**src/rtl/mem_unit_pipelined.sv**
```systemverilog
// Parametrised single-port data memory with valid/ready requests, RD_LAT-deep in-order read
// responses, an out-of-range check and a clear sweep. Define MEM_PARITY_EN to store and check even parity.
module mem_unit_pipelined #(
    parameter int DATA_W = 8,
    parameter int ADDR_W = 8,
    parameter int DEPTH  = 256,
    parameter int RD_LAT = 1
) (
    input  logic              clk,
    input  logic              rst_n,
    input  logic              req_valid,
    output logic              req_ready,
    input  logic              req_write,
    input  logic [ADDR_W-1:0] req_addr,
    input  logic [DATA_W-1:0] req_wdata,
    input  logic              init_start,
    output logic              init_busy,
    output logic              rsp_valid,
    output logic [DATA_W-1:0] rsp_rdata,
    output logic              rsp_err,
    output logic              par_err
);

`ifdef MEM_PARITY_EN
    localparam int WORD_W = DATA_W + 1;
`else
    localparam int WORD_W = DATA_W;
`endif

    typedef enum logic {INIT, RUN} state_t;

    state_t             state;
    state_t             state_nxt;
    logic [ADDR_W-1:0]  cnt;
    logic               last_clear;
    logic               accept;
    logic               in_range;
    logic               rd_go;
    logic               wr_go;

    logic [WORD_W-1:0]  mem [DEPTH];
    logic [WORD_W-1:0]  rd_pipe [RD_LAT];
    logic [RD_LAT-1:0]  vld_pipe;
    logic [RD_LAT-1:0]  err_pipe;
    logic [WORD_W-1:0]  rd_word;
    logic               err_last;

    function automatic logic [WORD_W-1:0] encode(input logic [DATA_W-1:0] d);
`ifdef MEM_PARITY_EN
        return {^d, d};
`else
        return d;
`endif
    endfunction

    assign last_clear = (cnt == ADDR_W'(DEPTH - 1));
    assign accept     = req_valid & req_ready;
    // Compare at 32 bits so DEPTH == 2**ADDR_W neither wraps nor truncates.
    assign in_range   = (32'(req_addr) < 32'(DEPTH));
    assign rd_go      = accept & ~req_write;
    assign wr_go      = accept & req_write & in_range;

    always_ff @(posedge clk or negedge rst_n) begin
        if (!rst_n) begin
            state <= INIT;
            cnt   <= '0;
        end else begin
            state <= state_nxt;
            if (state == INIT && !last_clear) begin
                cnt <= cnt + 1'b1;
            end else begin
                cnt <= '0;
            end
        end
    end

    always_comb begin
        state_nxt = state;
        case (state)
            INIT:    if (last_clear) state_nxt = RUN;
            RUN:     if (init_start) state_nxt = INIT;
            default: state_nxt = INIT;
        endcase
    end

    always_comb begin
        init_busy = 1'b1;
        req_ready = 1'b0;
        if (state == RUN) begin
            init_busy = 1'b0;
            req_ready = 1'b1;
        end
    end

    // The array and the data pipeline are not reset; the outputs are qualified by vld_pipe instead.
    always_ff @(posedge clk) begin
        if (state == INIT) begin
            mem[cnt] <= '0;
        end else if (wr_go) begin
            mem[req_addr] <= encode(req_wdata);
        end
        if (rd_go && in_range) begin
            rd_pipe[0] <= mem[req_addr];
        end
        for (int i = 1; i < RD_LAT; i++) begin
            rd_pipe[i] <= rd_pipe[i-1];
        end
    end

    always_ff @(posedge clk or negedge rst_n) begin
        if (!rst_n) begin
            vld_pipe <= '0;
            err_pipe <= '0;
        end else begin
            vld_pipe[0] <= rd_go;
            err_pipe[0] <= rd_go & ~in_range;
            for (int i = 1; i < RD_LAT; i++) begin
                vld_pipe[i] <= vld_pipe[i-1];
                err_pipe[i] <= err_pipe[i-1];
            end
        end
    end

    assign rd_word   = rd_pipe[RD_LAT-1];
    assign err_last  = err_pipe[RD_LAT-1];
    assign rsp_valid = vld_pipe[RD_LAT-1];
    assign rsp_err   = rsp_valid & err_last;
    assign rsp_rdata = (rsp_valid && !err_last) ? rd_word[DATA_W-1:0] : '0;

`ifdef MEM_PARITY_EN
    assign par_err   = rsp_valid & ~err_last & (^rd_word);
`else
    assign par_err   = 1'b0;
`endif

endmodule

```
**config.mk**
```make
export PLATFORM = asap7
export DESIGN_NAME = mem_unit_pipelined
export DESIGN_NICKNAME = d
export VERILOG_FILES = /design/src/rtl/mem_unit_pipelined.sv
export SDC_FILE = /design/constraint.sdc
export NUM_CORES = 2
export LEC_CHECK = 0
export BUFFER_PORTS_ARGS = -buffer_cell BUFx2_ASAP7_75t_R
export CORE_MARGIN = 1
export CORE_UTILIZATION = 40
export CORNER = BC
export CTS_BUF_LIST = BUFx2_ASAP7_75t_R
export DETAILED_ROUTE_END_ITERATION = 12
export PLACE_DENSITY_LB_ADDON = 0.12
export SLEW_MARGIN = 40
export SYNTH_ARGS = -nofsm -noshare
export SYNTH_HDL_FRONTEND = slang
export SYNTH_SLANG_ARGS = --single-unit
```
**constraint.sdc**
```tcl
# times in ps, capacitances in fF
create_clock -name clk -period 610 [get_ports clk]
set_input_delay 152.5 -clock clk [delete_from_list [all_inputs] [get_ports clk]]
set_output_delay 152.5 -clock clk [all_outputs]
set_load 0.5 [all_outputs]
```
==> After elaboration in Yosys (flattened, before gate mapping) <==
Memories as Yosys holds them, arrays and structs flattened.
Index checks and enable logic that the tools add are counted.
{ "totals": {"regBits": 10, "ramBits": 2056, "input_bits": 21, "word_cells": 30, "n_memories": 2} }
{ "mem_list": {"columns": ["memory", "words", "word_bits", "read_ports", "rd_ports_with_merged_regs", "write_ports", "line_no", "text"], "rows": [
  ["mem", 256, 8, 1, 0, 1, "41", "logic [WORD_W-1:0] mem [DEPTH];"],
  ["rd_pipe", 1, 8, 1, 0, 1, "42", "logic [WORD_W-1:0] rd_pipe [RD_LAT];"]
]} }
{ "classes": {"add_sub_neg": 1, "n_eq_ne": 1, "muxes": 15, "bitwise": 5, "n_reduce_logical": 3} }
{ "op_table": {"columns": ["operator", "n"], "rows": [
  ["8-bit two-way mux", 4],
  ["1-bit two-way mux", 10],
  ["8-bit by 1-bit adder with 8-bit output (second input constant)", 1],
  ["8-bit equality test (second input constant)", 1],
  ["8-bit OR reduction", 1],
  ["1-bit bitwise AND", 3],
  ["1-bit inverter", 2],
  ["1-bit one-hot mux with 2 select lines", 1],
  ["1-bit logical AND", 1],
  ["1-bit logical NOT", 1]
]} }

==> Logic depth before layout (Yosys ltp) <==
{ "depth": {"ltp_word": 8, "depth_mapped": 12, "ltp_nobuf": 8} }

==> Least setup slack after synthesis <==
Ideal clock, no wire load.
{ "synth_path": {"kind": "input-to-reg", "start": "input port req_valid", "end": "memory mem[184][5] (netlist name)", "setup_ps": 15.1, "arrival_ps": 369.0, "required_time_ps": 594.9, "path_slack_ps": 225.9, "cell_stages": 11, "path_cell_list": "INVx1 > OR3x1 > BUFx3 > AO21x2 > NOR2x2 > AND2x2 > BUFx3 > NAND2x1 > BUFx3 > NAND2x1 > OA21x2"} }
{ "synth_between": {"elab_chain_len": 7} }
{ "synth_lines": {"columns": ["item", "line_no", "text"], "rows": [
  ["start, declared", "11", "input logic req_valid,"],
  ["1-bit bitwise AND (*)", "57", "assign accept = req_valid & req_ready;"],
  ["1-bit bitwise AND (*)", "61", "assign wr_go = accept & req_write & in_range;"],
  ["1-bit two-way mux (*)", "99", "end else if (wr_go) begin"],
  ["1-bit two-way mux (*)", "97", "if (state == INIT) begin"],
  ["1-bit two-way mux (implied by the code) (*)", "100", "mem[req_addr] <= encode(req_wdata);"],
  ["8-bit OR reduction (no line)", null, null],
  ["8-bit two-way mux (no line) / 1-bit two-way mux (equally long branches)", null, null],
  ["end, declared", "41", null]
]} }
Every way passes the cells marked *; elsewhere a longest branch is shown, timed or not.

==> Worst setup path after layout <==
{ "layout_path": {"start": "register state", "end": "memory mem[95][3] (netlist name)"} }
{ "layout_between": {"elab_chain_len": 8} }
{ "layout_lines": {"columns": ["item", "line_no", "text"], "rows": [
  ["start, declared", "32", "state_t state;"],
  ["start signal, assigned", "68", "state <= state_nxt;"],
  ["1-bit two-way mux", "89", "if (state == RUN) begin"],
  ["1-bit bitwise AND", "57", null],
  ["1-bit bitwise AND", "61", null],
  ["1-bit two-way mux", "99", null],
  ["1-bit two-way mux", "97", null],
  ["1-bit two-way mux (implied by the code)", "100", null],
  ["8-bit OR reduction (no line)", null, null],
  ["8-bit two-way mux (no line) / 1-bit two-way mux (equally long branches)", null, null]
]} }
Several ways; a longest one is shown, not always the timed one.

==> metrics.yaml <==
setup_path:
  cp-start-kind: "register"
  crit_required_ps: 726
  criticalPathCategory: "register to register"
  arrival_ps: 577
  cp_max_fo: 20
  end_kind: "register"
logic_synthesis:
  ys_ff_latch: 2066
  yosysSeqAreaShare_pct: 42.5
  async_reset_ff_share_pct: 0.484
  synth_cell_types: 39
  synth-main-ff-cell: "DFFHQNx1"
  avgSynthCellArea_um2: 0.131
  syn-instance-count: 10845
  yosys_warnings: 1
  syn_area_um2: 1420
drt:
  wl_um: 40100
  m2_length_um: 16500
  firstDrtPassIters: 8
  drc: 0
  first_iter_violations: 2102
  wl_m4_um: 3670
  m3_length_um: 18700
  vias: 99731
  wl_per_cell_um: 3.51
  ant_nets: 0
  via_per_inst: 8.74
sta:
  setup_viol: 0
  finalCritPeriodShare_pct: 75.5
  drv_slew: 0
  post-route-min-period_ps: 461
  maxSlewHeadroom_pct: 43.3
  worst_pin_slew_ps: 182
  grt_setup_unrepaired: "false"
  fmax_mhz: 2170
  fin_skew_ps: 15.9
  setup_tns_ps: 0
  finalHoldViolations: 0
cells_and_area:
  syn_to_final_growth_pct: 1.25
  layout_commonest_cell: "DFFHQNx1"
  nNetsFinal: 10506
  fill_cells: 17009
  diodes: 0
  final_cell_mix: "DFFHQNx1 (2056), NAND2x1 (1849), OA21x2 (1446), AO21x1 (1249), NOR2x1 (769)"
  final_core_util_pct: 40.6
  drive_above_1_share_pct: 34.9
cts:
  cts_tree: "done"
  cts_setup_buffers: 0
  clockBufferDepth: 4
  clk_pin_slew_ps: 19
  root_buffer: "BUFx2"
  cts_num_sinks: 2066
  cts_buffers: 373
  clock_latency_ps: 133
  cts_max_level: 5
run_status:
  status: "completed"
floorplan:
  coreArea_um2: 3530
  initial_core_util_pct: 40.1
  rows: 220
  die_y_um: 61.5
  die_x_um: 61.5
  die_area_um2: 3790
  io_pins: 34
global_route:
  grt_usage_pct: 12.2
  grt_overflow: 0
  grt_pass1_vias: 84540
  grt_max_degree: 95
  grt_pass1_wl_um: 56200
place:
  dp_hpwl_um: 24500
  place_congestion: 0.569
  io_buffers: 31
power:
  ir_drop_mv: 4.31
  p_leak_nw: 966
  power_density_nw_per_um2: 9240
job:
  drv_cap: 0
hold_path:
  hp-class: "primary input to register"
==> registers in the layout, summed over array words and instances (netlist names) <==
register   count
cnt            8
rd_pipe        8
mem         2048
rsp_valid      1
state          1
==> per-stage QoR <==
step	instances	worst slack (ps)	power (mW)	hold slack (ps)	cell area, µm²
3_5_place_dp	10766	45.3	10.2	44.0	1390
5_1_grt	11416	137	13.7	3.81	1440
3_3_place_gp	10765	44.2	10.2	44.1	1390
6_report	11416	149	13.3	28.0	1440
4_1_cts	11411	160	13.3	7.83	1430
2_1_floorplan	10855	226	9.79	43.3	1420
==> power breakdown <==
part           leakage, nW  internal, mW  switching (mW)  total, mW
combinational          665          1.64            1.38       3.01
clock                 27.8          1.28            1.98       3.26
sequential             273          6.47           0.523       7.00
==> cells by family (layout without fill, tap and decap cells) <==
| family | after synthesis | after routing | share of synthesized area, % |
|---|---|---|---|
| AO/OA/AOI/OAI | 3861 | 3861 | 29.1 |
| XOR/XNOR | 2 | 2 | 0.0226 |
| buffers and inverters | 1496 | 1395 | 7.11 |
| flip-flops | 2066 | 2066 | 42.5 |
| other | 2 | 12 | 0.00617 |
| AND/OR/NAND/NOR | 3418 | 3418 | 21.3 |
==> critical path: stages, from the launching register on <==
cell	delay [ps]
DFFASRHQNx1	40
BUFx3	24
INVx3	17
AND3x1	77
OR3x1	28
OAI21x1	24
NAND2x2	74
NOR2x1	86
NOR2x1	17
AO21x1	15
==> cell usage after synthesis, types with 2 or more instances <==
library cell	instances	area, µm²
AOI211x1	176	30.8
NOR2x2	12	1.75
OA211x2	580	67.7
OR3x1	41	3.59
AO32x1	32	3.73
AO221x1	72	10.5
BUFx2	784	57.2
AO21x1	1249	109
AND3x1	20	1.75
BUFx3	217	19.0
AOI21x1	8	0.933
INVx1	458	20.0
OA33x2	58	8.46
AO33x2	42	6.12
AND2x4	3	0.437
OR2x2	393	34.4
NAND2x2	6	0.875
NAND2x1	1849	162
NOR2x1	770	67.4
BUFx6f	11	1.60
AND2x2	237	20.7
OA21x2	1446	148
OAI21x1	155	18.1
OA221x2	31	7.23
XOR2x2	2	0.321
OR4x1	78	7.96
INVx3	2	0.146
DFFHQNx1	2056	600
DFFASRHQNx1	10	3.79
OR5x1	2	0.233
AO222x2	3	0.525
AO22x1	8	1.05
AND4x1	7	0.714
BUFx4f	22	2.57
==> final timing paths <==
check / slack, ps / end / from / cells past startpoint
setup / recovery: 149 / mem[95][3] / state / 9
hold / removal: 28 / state / init_start / 2
setup reg to reg: 149 / mem[95][3] / state / 9
hold reg to reg: 44 / mem[225][5] / mem[225][5] / 2
max in group asynchronous: 553 / cnt[2] / rst_n / 2
min in group asynchronous: 32 / state / rst_n / 2
==> layout make-up <==
class	count	area (µm²)	share of cell area (%)
timing repair buffer	290	31.2	2.17
clock buffer	587	42.8	2.98
tie	12	0.525	0.0366
clock inverter	57	3.69	0.257
tap	662	19.3	1.34
sequential	2066	603	42.0
inverter	461	20.4	1.42
multi-input combinational	7281	715	49.8
==> per-layer routing <==
| layer | GRT usage (%) | part of all wire [%] | up-vias |
|---|---|---|---|
| M7 | 0 | 0 | - |
| M6 | 0.0938 | 0.085 | 0 |
| M5 | 2.25 | 2.7 | 12 |
| M4 | 2.96 | 9.2 | 722 |
| M3 | 24.3 | 47 | 5659 |
| M2 | 30.1 | 41 | 57325 |
| M1 | - | - | 36013 |
==> repair_timing <==
action | CTS | global route
hold buffers | 1 | 0
resized for setup | 0 | 0
hold endpoints to repair | 2 | 0
(Power assumes the default switching activity.)
